Note: the PDK is modified. The flow below ran on ASAP7 with modified .lib files, in which the cells' delays, pin capacitances and power were randomly rescaled. The results are therefore not those of the original ASAP7. The other PDK files (.lef, .gds, wire RC) are unchanged.

<file path="src/rtl/hdc_unary_bundler.sv">
// Unary HDC encoder and bundler: per-sample thermometer compare of each
// feature channel against a shared level value, per-dimension accumulation
// across a bundle, and strict-majority thresholding to the bundled HV.
module hdc_unary_bundler #(
  parameter int unsigned DIM   = 64,
  parameter int unsigned VAL_W = 4,
  parameter int unsigned CNT_W = 8
) (
  input  logic                 clk,
  input  logic                 rst,
  input  logic                 in_valid,
  output logic                 in_ready,
  input  logic                 in_last,
  input  logic [DIM*VAL_W-1:0] sob,
  input  logic [VAL_W-1:0]     hog,
  output logic                 out_valid,
  input  logic                 out_ready,
  output logic [DIM-1:0]       out_hv,
  output logic [CNT_W-1:0]     out_count,
  output logic                 out_sat
);

  localparam logic [CNT_W-1:0] N_MAX = {CNT_W{1'b1}};

  typedef enum logic [1:0] {
    S_ACC = 2'd0,
    S_FIN = 2'd1,
    S_OUT = 2'd2
  } state_t;

  state_t                      state;
  logic [DIM-1:0][CNT_W-1:0]   cnt;
  logic [CNT_W-1:0]            n;
  logic                        sat;

  logic                        accept_c;
  logic [DIM-1:0]              hv_c;
  logic [DIM-1:0]              maj_c;

  assign accept_c = in_valid & in_ready;

  // Per-sample HV bit: feature strictly above level (same as thermometer test)
  always_comb begin
    hv_c = '0;
    for (int unsigned j = 0; j < DIM; j++) begin
      hv_c[j] = (sob[j*VAL_W +: VAL_W] > hog);
    end
  end

  // Strict majority at CNT_W+1 bits: 2*cnt > n, ties resolve to 0
  always_comb begin
    maj_c = '0;
    for (int unsigned j = 0; j < DIM; j++) begin
      maj_c[j] = ({cnt[j], 1'b0} > {1'b0, n});
    end
  end

  // Bundle FSM: accumulate, finalise for one cycle, hold output until taken
  always_ff @(posedge clk or posedge rst) begin
    if (rst) begin
      state     <= S_ACC;
      cnt       <= '0;
      n         <= '0;
      sat       <= 1'b0;
      in_ready  <= 1'b0;
      out_valid <= 1'b0;
      out_hv    <= '0;
      out_count <= '0;
      out_sat   <= 1'b0;
    end else begin
      case (state)
        S_ACC: begin
          in_ready <= 1'b1;
          if (accept_c) begin
            // Once n is saturated, further samples are dropped but flagged
            if (n != N_MAX) begin
              for (int unsigned j = 0; j < DIM; j++) begin
                cnt[j] <= cnt[j] + CNT_W'(hv_c[j]);
              end
              n <= n + CNT_W'(1);
            end else begin
              sat <= 1'b1;
            end
            if (in_last) begin
              in_ready <= 1'b0;
              state    <= S_FIN;
            end
          end
        end
        S_FIN: begin
          out_hv    <= maj_c;
          out_count <= n;
          out_sat   <= sat;
          out_valid <= 1'b1;
          state     <= S_OUT;
        end
        S_OUT: begin
          if (out_ready) begin
            out_valid <= 1'b0;
            cnt       <= '0;
            n         <= '0;
            sat       <= 1'b0;
            in_ready  <= 1'b1;
            state     <= S_ACC;
          end
        end
        default: begin
          state <= S_ACC;
        end
      endcase
    end
  end

endmodule

</file>
<file path="config.mk">
export PLATFORM = asap7
export DESIGN_NAME = hdc_unary_bundler
export DESIGN_NICKNAME = d
export VERILOG_FILES = /design/src/rtl/hdc_unary_bundler.sv
export SDC_FILE = /design/constraint.sdc
export NUM_CORES = 2
export LEC_CHECK = 0
export BUFFER_PORTS_ARGS = -buffer_cell BUFx4_ASAP7_75t_R
export CAP_MARGIN = 25
export CORE_MARGIN = 1
export CORE_UTILIZATION = 59
export CORNER = TC
export DETAILED_ROUTE_END_ITERATION = 8
export GPL_TIMING_DRIVEN = 0
export PLACE_DENSITY = 0.9
export SKIP_CTS_REPAIR_TIMING = 1
export SLEW_MARGIN = 10
export SYNTH_ARGS = -nofsm -noshare
export SYNTH_HDL_FRONTEND = slang
export SYNTH_SLANG_ARGS = --single-unit
export TC_NLDM_LIB_FILES = /design/modified/asap7sc7p5t_AO_RVT_TT_nldm_211120.lib /design/modified/asap7sc7p5t_INVBUF_RVT_TT_nldm_220122.lib /design/modified/asap7sc7p5t_OA_RVT_TT_nldm_211120.lib /design/modified/asap7sc7p5t_SIMPLE_RVT_TT_nldm_211120.lib /design/modified/asap7sc7p5t_SEQ_RVT_TT_nldm_220123.lib
export TNS_END_PERCENT = 5
</file>
<file path="constraint.sdc">
# times in ps, capacitances in fF
create_clock -name clk -period 4460 [get_ports clk]
set_input_delay 1115 -clock clk [delete_from_list [all_inputs] [get_ports clk]]
set_output_delay 1115 -clock clk [all_outputs]
set_load 5 [all_outputs]
</file>
<file path="asap7_excerpts/config.mk">
# Some lines of asap7/config.mk
# A value set with ?= is a default, which the design's own settings replace.
export DONT_USE_CELLS          = *x1p*_ASAP7* *xp*_ASAP7*
export DONT_USE_CELLS          += SDF* ICG*
export IO_PLACER_H             ?= M4
export IO_PLACER_V             ?= M5
export MIN_ROUTING_LAYER       ?= M2
export MIN_CLK_ROUTING_LAYER   ?= M4
export MAX_ROUTING_LAYER       ?= M7
</file>
<file path="asap7_excerpts/tech.lef">
# Some lines of asap7/lef/asap7_tech_1x_201209.lef
LAYER M1
  TYPE ROUTING ;
  DIRECTION VERTICAL ;
  PITCH 0.036 ;
  WIDTH 0.018 ;
END M1
LAYER M2
  TYPE ROUTING ;
  DIRECTION HORIZONTAL ;
  WIDTH 0.018 ;
  PITCH 0.045 0.036 ;
END M2
LAYER M3
  TYPE ROUTING ;
  DIRECTION VERTICAL ;
  PITCH 0.036 ;
  WIDTH 0.018 ;
END M3
LAYER M4
  TYPE ROUTING ;
  DIRECTION HORIZONTAL ;
  PITCH 0.048 ;
  WIDTH 0.024 ;
END M4
LAYER M5
  TYPE ROUTING ;
  DIRECTION VERTICAL ;
  PITCH 0.048 ;
  WIDTH 0.024 ;
END M5
LAYER M6
  TYPE ROUTING ;
  DIRECTION HORIZONTAL ;
  PITCH 0.064 ;
  WIDTH 0.032 ;
END M6
LAYER M7
  TYPE ROUTING ;
  DIRECTION VERTICAL ;
  PITCH 0.064 ;
  WIDTH 0.032 ;
  TYPE ROUTING ;
  DIRECTION VERTICAL ;
END M7
# Some lines of asap7/lef/asap7sc7p5t_28_R_1x_220121a.lef
SITE asap7sc7p5t
  CLASS CORE ;
  SIZE 0.054 BY 0.270 ;
END asap7sc7p5t
</file>
<file path="asap7_excerpts/setRC.tcl">
# Some lines of asap7/setRC.tcl
# kohm/um and fF/um, for estimates until the routed wires are extracted.
set_layer_rc -layer M2 -resistance 4.62311E-02 -capacitance 1.84542E-01
set_layer_rc -layer M3 -resistance 3.63251E-02 -capacitance 1.53955E-01
set_layer_rc -layer M4 -resistance 2.03083E-02 -capacitance 1.89434E-01
set_layer_rc -layer M5 -resistance 1.93005E-02 -capacitance 1.71593E-01
set_layer_rc -layer M6 -resistance 1.18619E-02 -capacitance 1.76146E-01
set_layer_rc -layer M7 -resistance 1.25311E-02 -capacitance 1.47030E-01
set_wire_rc -signal -resistance 3.23151E-02 -capacitance 1.73323E-01
set_wire_rc -clock -resistance 5.13971E-02 -capacitance 1.44549E-01
</file>
<file path="asap7_excerpts/modified/cells.lib">
/* modified .lib (not the original values) */
/* An excerpt, not the whole library; the values are the modified ones that the flow read. Cells:
   for some kinds of gate, the type with the most instances after synthesis. Some cells of the worst
   setup path after synthesis are included. Delay tables are given for some arcs of that path, cut
   to the rows and columns near its slews and loads. Of an arc's conditions, only those that set its
   delay on the path are kept. Further tables are examples, with their first few index points only.
   All files have the units and conditions of the first. Everything else is left out. */
/* /design/modified/asap7sc7p5t_AO_RVT_TT_nldm_211120.lib (modified) */
library (asap7sc7p5t_AO_RVT_TT_nldm_211120) {
  delay_model : table_lookup;
  capacitive_load_unit (1,ff);
  leakage_power_unit : "1pW";
  time_unit : "1ps";
  voltage_unit : "1V";
  nom_voltage : 0.7;
  lu_table_template (delay_template_7x7_x1) {
    variable_1 : input_net_transition;
    variable_2 : total_output_net_capacitance;
  }
  cell (AO21x1_ASAP7_75t_R) {
    area : 0.08748;
    leakage_power () {
      value : 90.9998;
    }
    pin (Y) {
      direction : output;
      function : "(A1 * A2) + (B)";
    }
    pin (A1) {
      direction : input;
      capacitance : 0.472621;
    }
    pin (A2) {
      direction : input;
      capacitance : 0.484517;
    }
    pin (B) {
      direction : input;
      capacitance : 0.485126;
    }
  }
  cell (AOI211x1_ASAP7_75t_R) {
    area : 0.17496;
    pin (Y) {
      direction : output;
      function : "(!A1 * !B * !C) + (!A2 * !B * !C)";
      timing () {
        related_pin : "A1";
        timing_sense : negative_unate;
        timing_type : combinational;
        cell_fall (delay_template_7x7_x1) {
          index_1 ("10, 20");
          index_2 ("2.88, 5.76");
          values ( \
            "18.5772, 29.4338", \
            "20.1521, 31.0598" \
          );
        }
      }
    }
    pin (A1) {
      direction : input;
      capacitance : 0.698149;
    }
    pin (A2) {
      direction : input;
      capacitance : 0.769299;
    }
    pin (B) {
      direction : input;
      capacitance : 0.748571;
    }
    pin (C) {
      direction : input;
      capacitance : 0.819561;
    }
  }
}
/* /design/modified/asap7sc7p5t_INVBUF_RVT_TT_nldm_220122.lib (modified) */
library (asap7sc7p5t_INVBUF_RVT_TT_nldm_211120) {
  lu_table_template (delay_template_7x7_x1) {
    variable_1 : input_net_transition;
    variable_2 : total_output_net_capacitance;
  }
  power_lut_template (power_template_7x7_x1) {
    variable_1 : input_transition_time;
    variable_2 : total_output_net_capacitance;
  }
  cell (BUFx2_ASAP7_75t_R) {
    area : 0.0729;
    leakage_power () {
      value : 88.6769;
    }
    pin (Y) {
      direction : output;
      function : "A";
      timing () {
        related_pin : "A";
        timing_sense : positive_unate;
        timing_type : combinational;
        cell_fall (delay_template_7x7_x1) {
          index_1 ("5, 10, 20, 40, 80");
          index_2 ("1.44, 2.88, 5.76, 11.52");
          values ( \
            "18.6537, 21.7329, 27.0483, 36.8233", \
            "20.3558, 23.4569, 28.773, 38.5485", \
            "24.0726, 27.0873, 32.3357, 42.2142", \
            "30.574, 33.7558, 39.0928, 48.9076", \
            "39.5421, 42.9701, 48.5818, 58.5026" \
          );
        }
      }
      internal_power () {
        related_pin : "A";
        rise_power (power_template_7x7_x1) {
          index_1 ("5, 10");
          index_2 ("1.44, 2.88");
          values ( \
            "0.175531, 0.183925", \
            "0.171849, 0.179547" \
          );
        }
      }
    }
    pin (A) {
      direction : input;
      capacitance : 0.486194;
    }
  }
  cell (INVx1_ASAP7_75t_R) {
    area : 0.04374;
    leakage_power () {
      value : 35.2996;
    }
    pin (Y) {
      direction : output;
      function : "!A";
      timing () {
        related_pin : "A";
        timing_sense : negative_unate;
        timing_type : combinational;
        cell_fall (delay_template_7x7_x1) {
          index_1 ("5, 10");
          index_2 ("0.72, 1.44, 2.88");
          values ( \
            "4.56394, 6.38113, 9.93936", \
            "5.8619, 7.7213, 11.276" \
          );
        }
      }
    }
    pin (A) {
      direction : input;
      capacitance : 0.471145;
    }
  }
}
/* /design/modified/asap7sc7p5t_OA_RVT_TT_nldm_211120.lib (modified) */
library (asap7sc7p5t_OA_RVT_TT_nldm_211120) {
  lu_table_template (delay_template_7x7_x1) {
    variable_1 : input_net_transition;
    variable_2 : total_output_net_capacitance;
  }
  power_lut_template (power_template_7x7_x1) {
    variable_1 : input_transition_time;
    variable_2 : total_output_net_capacitance;
  }
  cell (OA211x2_ASAP7_75t_R) {
    area : 0.11664;
    leakage_power () {
      value : 205.98;
    }
    pin (Y) {
      direction : output;
      function : "(A1 * B * C) + (A2 * B * C)";
      internal_power () {
        related_pin : "C";
        when : "(!A1 * A2 * B)";
        rise_power (power_template_7x7_x1) {
          index_1 ("5, 10");
          index_2 ("1.44, 2.88, 5.76");
          values ( \
            "0.142312, 0.146986, 0.152959", \
            "0.140821, 0.145601, 0.151984" \
          );
        }
      }
    }
    pin (A1) {
      direction : input;
      capacitance : 0.361188;
    }
    pin (A2) {
      direction : input;
      capacitance : 0.382512;
    }
    pin (B) {
      direction : input;
      capacitance : 0.291421;
    }
    pin (C) {
      direction : input;
      capacitance : 0.299296;
    }
  }
  cell (OA22x2_ASAP7_75t_R) {
    area : 0.1458;
    pin (Y) {
      direction : output;
      function : "(A1 * B1) + (A1 * B2) + (A2 * B1) + (A2 * B2)";
      timing () {
        related_pin : "B2";
        timing_sense : positive_unate;
        timing_type : combinational;
        when : "(A1 * !A2 * !B1)";
        cell_fall (delay_template_7x7_x1) {
          index_1 ("10, 20, 40, 80");
          index_2 ("1.44, 2.88, 5.76");
          values ( \
            "19.5397, 22.1546, 26.4031", \
            "21.8004, 24.4097, 28.6574", \
            "26.3305, 28.9409, 33.197", \
            "33.3806, 36.1388, 40.5365" \
          );
        }
      }
    }
    pin (A1) {
      direction : input;
      capacitance : 0.404954;
    }
    pin (A2) {
      direction : input;
      capacitance : 0.433539;
    }
    pin (B1) {
      direction : input;
      capacitance : 0.370112;
    }
    pin (B2) {
      direction : input;
      capacitance : 0.410448;
    }
  }
}
/* /design/modified/asap7sc7p5t_SIMPLE_RVT_TT_nldm_211120.lib (modified) */
library (asap7sc7p5t_SIMPLE_RVT_TT_nldm_211120) {
  lu_table_template (delay_template_7x7_x1) {
    variable_1 : input_net_transition;
    variable_2 : total_output_net_capacitance;
  }
  cell (AND2x2_ASAP7_75t_R) {
    area : 0.08748;
    pin (Y) {
      direction : output;
      function : "(A * B)";
      timing () {
        related_pin : "B";
        timing_sense : positive_unate;
        timing_type : combinational;
        cell_rise (delay_template_7x7_x1) {
          index_1 ("5, 10");
          index_2 ("1.44, 2.88");
          values ( \
            "11.8263, 14.0298", \
            "12.8356, 15.0349" \
          );
        }
      }
    }
    pin (A) {
      direction : input;
      capacitance : 0.473659;
    }
    pin (B) {
      direction : input;
      capacitance : 0.515796;
    }
  }
  cell (AND3x1_ASAP7_75t_R) {
    area : 0.08748;
    leakage_power () {
      value : 90.684;
    }
    pin (Y) {
      direction : output;
      function : "(A * B * C)";
    }
    pin (A) {
      direction : input;
      capacitance : 0.57796;
    }
    pin (B) {
      direction : input;
      capacitance : 0.541955;
    }
    pin (C) {
      direction : input;
      capacitance : 0.541244;
    }
  }
  cell (MAJx2_ASAP7_75t_R) {
    area : 0.13122;
    leakage_power () {
      value : 167.145;
    }
    pin (Y) {
      direction : output;
      function : "(A * B) + (A * C) + (B * C)";
      timing () {
        related_pin : "A";
        timing_sense : positive_unate;
        timing_type : combinational;
        cell_rise (delay_template_7x7_x1) {
          index_1 ("5, 10");
          index_2 ("1.44, 2.88, 5.76");
          values ( \
            "18.9717, 22.3381, 28.0541", \
            "20.2631, 23.6228, 29.3386" \
          );
        }
      }
    }
    pin (A) {
      direction : input;
      capacitance : 0.60957;
    }
    pin (B) {
      direction : input;
      capacitance : 1.15026;
    }
    pin (C) {
      direction : input;
      capacitance : 0.97819;
    }
  }
  cell (NAND2x1_ASAP7_75t_R) {
    area : 0.08748;
    leakage_power () {
      value : 56.566;
    }
    pin (Y) {
      direction : output;
      function : "(!A) + (!B)";
    }
    pin (A) {
      direction : input;
      capacitance : 1.00008;
    }
    pin (B) {
      direction : input;
      capacitance : 1.00023;
    }
  }
  cell (NAND3x1_ASAP7_75t_R) {
    area : 0.16038;
    pin (Y) {
      direction : output;
      function : "(!A) + (!B) + (!C)";
      timing () {
        related_pin : "C";
        timing_sense : negative_unate;
        timing_type : combinational;
        cell_rise (delay_template_7x7_x1) {
          index_1 ("5, 10");
          index_2 ("0.72, 1.44");
          values ( \
            "11.4646, 13.8799", \
            "12.7885, 15.2651" \
          );
        }
      }
    }
    pin (A) {
      direction : input;
      capacitance : 1.30652;
    }
    pin (B) {
      direction : input;
      capacitance : 1.27293;
    }
    pin (C) {
      direction : input;
      capacitance : 1.22008;
    }
  }
  cell (NOR2x1_ASAP7_75t_R) {
    area : 0.08748;
    leakage_power () {
      value : 54.9821;
    }
    pin (Y) {
      direction : output;
      function : "(!A * !B)";
      timing () {
        related_pin : "A";
        timing_sense : negative_unate;
        timing_type : combinational;
        cell_rise (delay_template_7x7_x1) {
          index_1 ("5, 10, 20");
          index_2 ("0.72, 1.44");
          values ( \
            "6.2674, 8.16202", \
            "7.28277, 9.19235", \
            "8.89489, 11.0198" \
          );
        }
      }
    }
    pin (A) {
      direction : input;
      capacitance : 0.831129;
    }
    pin (B) {
      direction : input;
      capacitance : 0.844259;
    }
  }
  cell (OR2x2_ASAP7_75t_R) {
    area : 0.08748;
    leakage_power () {
      value : 147.182;
    }
    pin (Y) {
      direction : output;
      function : "(A) + (B)";
      timing () {
        related_pin : "A";
        timing_sense : positive_unate;
        timing_type : combinational;
        cell_rise (delay_template_7x7_x1) {
          index_1 ("5, 10, 20");
          index_2 ("1.44, 2.88");
          values ( \
            "12.1486, 14.3638", \
            "13.3069, 15.5326", \
            "15.518, 17.7149" \
          );
        }
      }
    }
    pin (A) {
      direction : input;
      capacitance : 0.476314;
    }
    pin (B) {
      direction : input;
      capacitance : 0.489518;
    }
  }
  cell (TIEHIx1_ASAP7_75t_R) {
    area : 0.04374;
    leakage_power () {
      value : 0.561173;
    }
    pin (H) {
      direction : output;
      function : "1";
    }
  }
  cell (XNOR2x2_ASAP7_75t_R) {
    area : 0.16038;
    leakage_power () {
      value : 274.383;
    }
    pin (Y) {
      direction : output;
      function : "(A * B) + (!A * !B)";
      timing () {
        related_pin : "B";
        timing_sense : negative_unate;
        timing_type : combinational;
        when : "!A";
        cell_rise (delay_template_7x7_x1) {
          index_1 ("40, 80");
          index_2 ("1.44, 2.88");
          values ( \
            "26.3683, 28.6798", \
            "31.1543, 33.471" \
          );
        }
      }
    }
    pin (A) {
      direction : input;
      capacitance : 0.797577;
    }
    pin (B) {
      direction : input;
      capacitance : 0.771085;
    }
  }
}
/* /design/modified/asap7sc7p5t_SEQ_RVT_TT_nldm_220123.lib (modified) */
library (asap7sc7p5t_SEQ_RVT_TT_nldm_220123) {
  lu_table_template (delay_template_7x7) {
    variable_1 : input_net_transition;
    variable_2 : total_output_net_capacitance;
  }
  power_lut_template (passive_power_template_7x1) {
    variable_1 : input_transition_time;
  }
  cell (DFFASRHQNx1_ASAP7_75t_R) {
    area : 0.37908;
    leakage_power () {
      value : 216.416;
    }
    pin (QN) {
      direction : output;
      function : "IQN";
      timing () {
        related_pin : "CLK";
        timing_sense : non_unate;
        timing_type : rising_edge;
        cell_rise (delay_template_7x7) {
          index_1 ("5, 10");
          index_2 ("0.72, 1.44, 2.88");
          values ( \
            "32.3102, 35.5777, 40.951", \
            "33.3967, 36.6632, 42.0402" \
          );
        }
      }
    }
    pin (CLK) {
      direction : input;
      capacitance : 0.472157;
      internal_power () {
        when : "(!D * !RESETN * !SETN * !QN)";
        rise_power (passive_power_template_7x1) {
          index_1 ("5, 10");
          values ( \
            "0.261674, 0.258826" \
          );
        }
      }
    }
    pin (D) {
      direction : input;
      capacitance : 0.572913;
    }
    pin (RESETN) {
      direction : input;
      capacitance : 0.754586;
    }
    pin (SETN) {
      direction : input;
      capacitance : 1.10104;
    }
    ff (IQN,IQNN) {
      clear : "!SETN";
      clocked_on : "CLK";
      next_state : "!D";
      preset : "!RESETN";
    }
  }
}
</file>
# results with the modified .lib
; ---- Yosys cells after proc, flatten, opt, wreduce, memory -nomap -nowiden
; Index checks and enable logic that the tools add are counted.
[totals]
wordCells = 303
output_inout_bits = 75
inputBits = 265
regBits = 598
[classes]
eq_ne = 8
order_cmp = 128
addsub = 65
muxes = 21
reduce_logical = 8
n_bitwise = 1
[op_table]
columns = operator, n
row1 = $mux W512, 3
row2 = $pmux W512 S2, 1
row3 = $gt A9 B8 Y1, 64
row4 = $add A8 B1 Y8, 64
row5 = $gt A4 B4 Y1, 64
row6 = $mux W8, 3
row7 = $pmux W8 S2, 1
row8 = $ne A2 B2 Y1 const B, 5
row9 = $add A8 B1 Y8 const B, 1
row10 = $ne A8 B8 Y1 const B, 1
row11 = $reduce_and A4 Y1, 2
row12 = $mux W1, 6
row13 = $mux W2, 3
row14 = $pmux W1 S2, 3
row15 = $pmux W2 S3, 1
row16 = $reduce_and A2 Y1, 2
row17 = $reduce_bool A2 Y1, 2
row18 = $reduce_and A3 Y1, 1
row19 = $eq A2 B1 Y1 const B, 1
row20 = $eq A2 B2 Y1 const B, 1
row21 = $logic_not A2 Y1, 1
row22 = $and A1 B1 Y1, 1

; ---- Longest topological paths before layout
[logic_depth]
depth_word = 5
depth_mapped = 10
depth_no_buf = 6

; ---- Worst setup path after synthesis
; No wires, ideal clock.
[synth_timing]
kind = in2reg
startpoint = in hog[2]
endpoint = reg cnt[105] (netlist bit)
n_path_buf = 3
setup_ps = 11.5
t_arrival_ps = 1314.9
cell_stages = 9
required_time_ps = 4448.5
setup_slack_ps = 3133.6
cell_sequence = INVx1 -> BUFx2 -> BUFx2 -> BUFx2 -> OA22x2 -> NAND3x1 -> AOI211x1 -> XNOR2x2 -> AND2x2
[synth_via]
elab_chain_cells = 5
[synth_rtl]
columns = item, line
row1 = from (decl), 15  ; input logic [VAL_W-1:0] hog,
row2 = $gt A4 B4 Y1, 46  ; hv_c[j] = (sob[j*VAL_W +: VAL_W] > hog);
row3 = $add A8 B1 Y8, 78  ; cnt[j] <= cnt[j] + CNT_W'(hv_c[j]);
row4 = $mux W512, 76  ; if (n != N_MAX) begin
row5 = $mux W512, 74  ; if (accept_c) begin
row6 = $pmux W512 S2, 71  ; case (state)
row7 = "to (signal, indexed assignment)", 78
row8 = to (decl), 32  ; logic [DIM-1:0][CNT_W-1:0] cnt;
; No other way between the ends. The select of a mux whose other input is x is not followed.
; A chain may end at the register's enable or synchronous reset.

; ---- Final worst setup path
[layout_timing]
startpoint = in hog[3]
endpoint = reg cnt[280] (netlist bit)
; Same word-level chain as after synthesis.

; ---- Cells and area after synthesis, for the excerpt's cell types
[synth_cell_usage]
columns = cell_type, n, total_area_um2
row1 = DFFASRHQNx1, 598, 226.690
row2 = INVx1, 459, 20.077
row3 = BUFx2, 389, 28.358
row4 = OA211x2, 330, 38.491
row5 = NAND2x1, 218, 19.071
row6 = AND3x1, 213, 18.633
row7 = AO21x1, 213, 18.633
row8 = AND2x2, 190, 16.621
row9 = OR2x2, 150, 13.122
row10 = XNOR2x2, 80, 12.830
row11 = MAJx2, 64, 8.398
row12 = NOR2x1, 44, 3.849
row13 = AOI211x1, 35, 6.124
row14 = OA22x2, 32, 4.666
row15 = NAND3x1, 26, 4.170
row16 = TIEHIx1, 1, 0.044
row17 = types not in the excerpt (22), 1401, 185.530
row18 = all cells, 4443, 625.307

; ---- Slew, load and delay along the worst setup path after synthesis
; No wires, ideal clock.
[synth_launch]
kind = in2reg
port_arrival_ps = 1115.0
[synth_arcs]
columns = cell_type, arc, edges, input_slew_ps, load_fF, cell_delay_ps
row1 = INVx1, A to Y, rise to fall, 0.0, 0.97, 3.9
row2 = BUFx2, A to Y, fall to fall, 5.7, 4.86, 25.6
row3 = BUFx2, A to Y, fall to fall, 20.9, 5.68, 32.5
row4 = BUFx2, A to Y, fall to fall, 23.8, 6.84, 35.5
row5 = OA22x2, B2 to Y, fall to fall, 27.6, 1.16, 23.0
row6 = NAND3x1, C to Y, fall to rise, 8.0, 1.16, 13.8
row7 = AOI211x1, A1 to Y, rise to fall, 18.3, 5.22, 28.7
row8 = XNOR2x2, B to Y, fall to rise, 49.6, 0.52, 26.0
row9 = AND2x2, B to Y, rise to rise, 6.8, 0.57, 10.9
[synth_capture]
t_arrival_ps = 1314.9
required_time_ps = 4448.5
setup_slack_ps = 3133.6

# results with the modified .lib
==> flow_summary_export.csv <==
group,metric,value,unit
hold_path,hold_path.class,"reg -> reg",
pwr,total_leakage_power,475,nW
run,cap_viol_max_count,0,
clock_tree,cts_htree_levels,2,
drt,vias_after_detailed_routing,51500,
grt,wire_length_of_the_first_global_routing_pass,27600,µm
yosys,yosys_most_used_dff,"DFFASRHQNx1_ASAP7_75t_R",
sta,max_clock_freq,0.722,GHz
pwr,irDropWorstVdd,472,µV
critical_path,crit_path_frequent_cell,"BUFx2_ASAP7_75t_R",
yosys,synthMostInstantiatedCell,"DFFASRHQNx1_ASAP7_75t_R",
drt,routed_wl,19800,µm
drt,wl_m4,4370,µm
critical_path,crit_path_start_kind,"input pin",
yosys,synth_commonest_cells,"DFFASRHQNx1_ASAP7_75t_R (598), INVx1_ASAP7_75t_R (459), BUFx2_ASAP7_75t_R (389)",
pwr,design_power_total,719,µW
clock_tree,clock_latency,103,ps
grt,grt_max_degree,69,
drt,detail_route.first_pass.iterations,5,
yosys,ys_async_sr_fraction,100,%
sta,grt_setup_unrepaired,"no",
critical_path,crit_arrival,1466,ps
pwr,power_switching_share,41.7,%
critical_path,cpLargestDelayFamily,"buffers and inverters",
clock_tree,clock_tree.buffer_depth,3,
final_layout,finish.utilization,67.6,%
clock_tree,clock_pin_slew_worst_setup_and_hold_paths,18,ps
critical_path,critical_path_required,4541,ps
yosys,yosys.area.top_type_share,36.3,%
yosys,netlist_area,625,µm²
floorplanning,initial_utilization,59.4,%
floorplanning,std_cell_rows,120,
placement,number_of_buffers_added_on_ports,339,
placement,dp.final_hpwl,14200,µm
sta,report.final.setup_viol,0,
placement,dp.cells,5690,
final_layout,final_nets,5693,
drt,vias_cell,8.96,
critical_path,path_max_fanout,10,
pwr,power.share.combinational,49.8,%
pwr,cell_internal_pwr,419,µW
floorplanning,die_width,34.6,µm
final_layout,fillers,4861,
clock_tree,cts_buffers,37,
drt,wirelength_m2,4850,µm
critical_path,crit_path_top_delay_cell,"BUFx2_ASAP7_75t_R",
yosys,yosysWarningCount,1,
critical_path,crit_path_cell_trace,"BUFx4 -> INVx1 -> BUFx2 -> BUFx2 -> BUFx2 -> BUFx2 -> MAJx2 -> AO21x1 -> AND3x1",
clock_tree,clockRootBuffer,"BUFx8_ASAP7_75t_R",
sta,finalWorstPathRequiredPeriod,1385,ps
sta,timing.max_slew.rel_slack,52.3,%
final_layout,area_growth_syn_to_layout,13.9,%
drt,number_of_drc_markers_after_the_initial_detailed_route_iteration,1621,
critical_path,cp_num_buf_inv,6,
clock_tree,numClockSinks,598,
final_layout,ant_diodes,0,
drt,avgRoutedWirePerCell,3.44,µm
final_layout,final_layout_size_suffix_gt1_share,37.9,%
final_layout,finish.cell_count_without_fillers,5752,
drt,detailed_routed_wire_length_on_m3,9290,µm
sta,skew,13.8,ps
yosys,postSynthCellCount,4443,
floorplanning,core-area,1050,µm²
pwr,clockPowerShare,16.6,%
critical_path,timing_worst_setup_path_type,"in -> reg",
sta,worst_pin_slew,153,ps
critical_path,critical-path-max-stage-delay,64,ps
floorplanning,die_area,1190,µm²
yosys,synth-seq-cells,598,
grt,grt_util_all_layers,19.2,%
critical_path,cp-end-kind,"flip-flop",
status,outcome,"completed",
grt,first_global_vias,44400,
final_layout,multiInputGateArea,343,µm²
pwr,power.sequential.fraction,33.6,%
clock_tree,tritoncts,"done",
floorplanning,die_height,34.6,µm
sta,timing_hold_violations_final,0,
pwr,power.density,1010,nW/µm²
sta,timing.final.max_slew_violations,0,
sta,post-route-period-util,31.0,%
yosys,synth.lib_cells_used.distinct,38,
pwr,switchingPower,300,µW
yosys,post_synth.cell_area_avg,0.141,µm²
grt,globalRoute.totalOverflow,0,
drt,antenna_left,0,
floorplanning,io_pins,340,
yosys,synth.top_cells.by_area,"DFFASRHQNx1_ASAP7_75t_R (36%), OA211x2_ASAP7_75t_R (6.2%), OAI21x1_ASAP7_75t_R (5.1%)",
yosys,synth_area_leader_cell,"DFFASRHQNx1_ASAP7_75t_R",
placement,globalplace.congestion,0.647,
sta,setup-tns-final,0,ps
drt,number_of_remaining_drc_errors,0,
yosys,seq_area_frac_synth,36.3,%
final_layout,register_area,227,µm²
-- metal layers --
metal	track usage, %	vias up	part of all wire, %
M3	38.2	6028	47
M1	-	17200	-
M7	0	-	0.010
M5	6.51	64	5.9
M6	0.263	2	0.43
M2	39.1	27300	25
M4	10.8	845	22
-- path summary, 6_finish.rpt --
check | end | slack (ps) | cells after the start | start
worst max register to register | cnt[344]$_DFFE_PP0P_ | 4112 | 10 | state[1]$_DFFE_PP0P_
worst max-delay path | cnt[280]$_DFFE_PP0P_ | 3075 | 9 | hog[3]
min in group asynchronous | out_hv[49]$_DFFE_PP0P_ | 1044 | 2 | rst
max in group asynchronous | cnt[93]$_DFFE_PP0P_ | 3095 | 7 | rst
worst min register to register | sat$_DFFE_PP0P_ | 37 | 1 | sat$_DFFE_PP0P_
worst min-delay path | sat$_DFFE_PP0P_ | 37 | 1 | sat$_DFFE_PP0P_
-- through the flow --
stage	setup slack (ps)	hold WS (ps)	area [µm²]
after floorplan	2030	34.6	651
after global placement	1591	36.3	695
after detailed placement	2998	37.4	698
after CTS	3093	36.9	712
after global routing	3081	37.7	712
final	3075	36.7	712
-- registers in the layout (all words and copies together), names as in the netlist --
| signal | cells |
|---|---|
| cnt | 512 |
| in_ready | 1 |
| n | 8 |
| out_count | 8 |
| out_hv | 64 |
| out_sat | 1 |
| out_valid | 1 |
| sat | 1 |
| state | 2 |
-- power groups by stage --
stage          logic [mW]  registers (mW)  clock network [mW]
6_report            0.358           0.242               0.119
5_1_grt             0.367           0.244               0.123
4_1_cts             0.350           0.240               0.118
3_5_place_dp        0.348           0.243                   0
3_3_place_gp        0.342           0.245                   0
2_1_floorplan       0.276           0.235                   0
-- cells by family (layout without fill, tap and decap cells) --
kind of cell               after synthesis  count (layout)  share of synthesized area [%]
AOI/OAI and AO/OA                     1599            1599                           33.7
and+or+nand+nor                       1168            1168                           17.2
buffers and inverters                  912            1323                           8.86
DFF                                    598             598                           36.3
xor gates and xnor gates               101             101                           2.59
adders and majority gates               64              64                           1.34
other                                    1             598                        0.00699
-- cell type report --
cell class                 count  share of cell area, %
tap                          301                   1.23
timing repair buffer         349                   5.31
clock inverter                17                  0.323
clock buffer                  45                   1.69
buffer                       453                   4.95
sequential                   598                   31.8
inverter                     459                   2.82
multi-input combinational   2932                   48.2
tie                          598                   3.67
-- layout by cell type, fill, tap and decap left out, drive strengths merged, types with 41 or more instances in the layout --
cell type | netlist | routed
AND2 | 190 | 190
AND3 | 213 | 213
AND4 | 74 | 74
AO21 | 213 | 213
AO22 | 88 | 88
AO31 | 122 | 122
AOI21 | 67 | 67
AOI22 | 58 | 58
AOI221 | 57 | 57
BUF | 453 | 847
DFFASRHQN | 598 | 598
INV | 459 | 473
MAJ | 64 | 64
NAND2 | 218 | 218
NOR2 | 44 | 44
OA21 | 169 | 169
OA211 | 330 | 330
OAI21 | 273 | 273
OAI22 | 109 | 109
OR2 | 151 | 151
OR3 | 141 | 141
OR4 | 41 | 41
OR5 | 65 | 65
TIEHI | 1 | 598
XNOR2 | 80 | 80
Note: power is estimated with default switching activity, not from simulation.
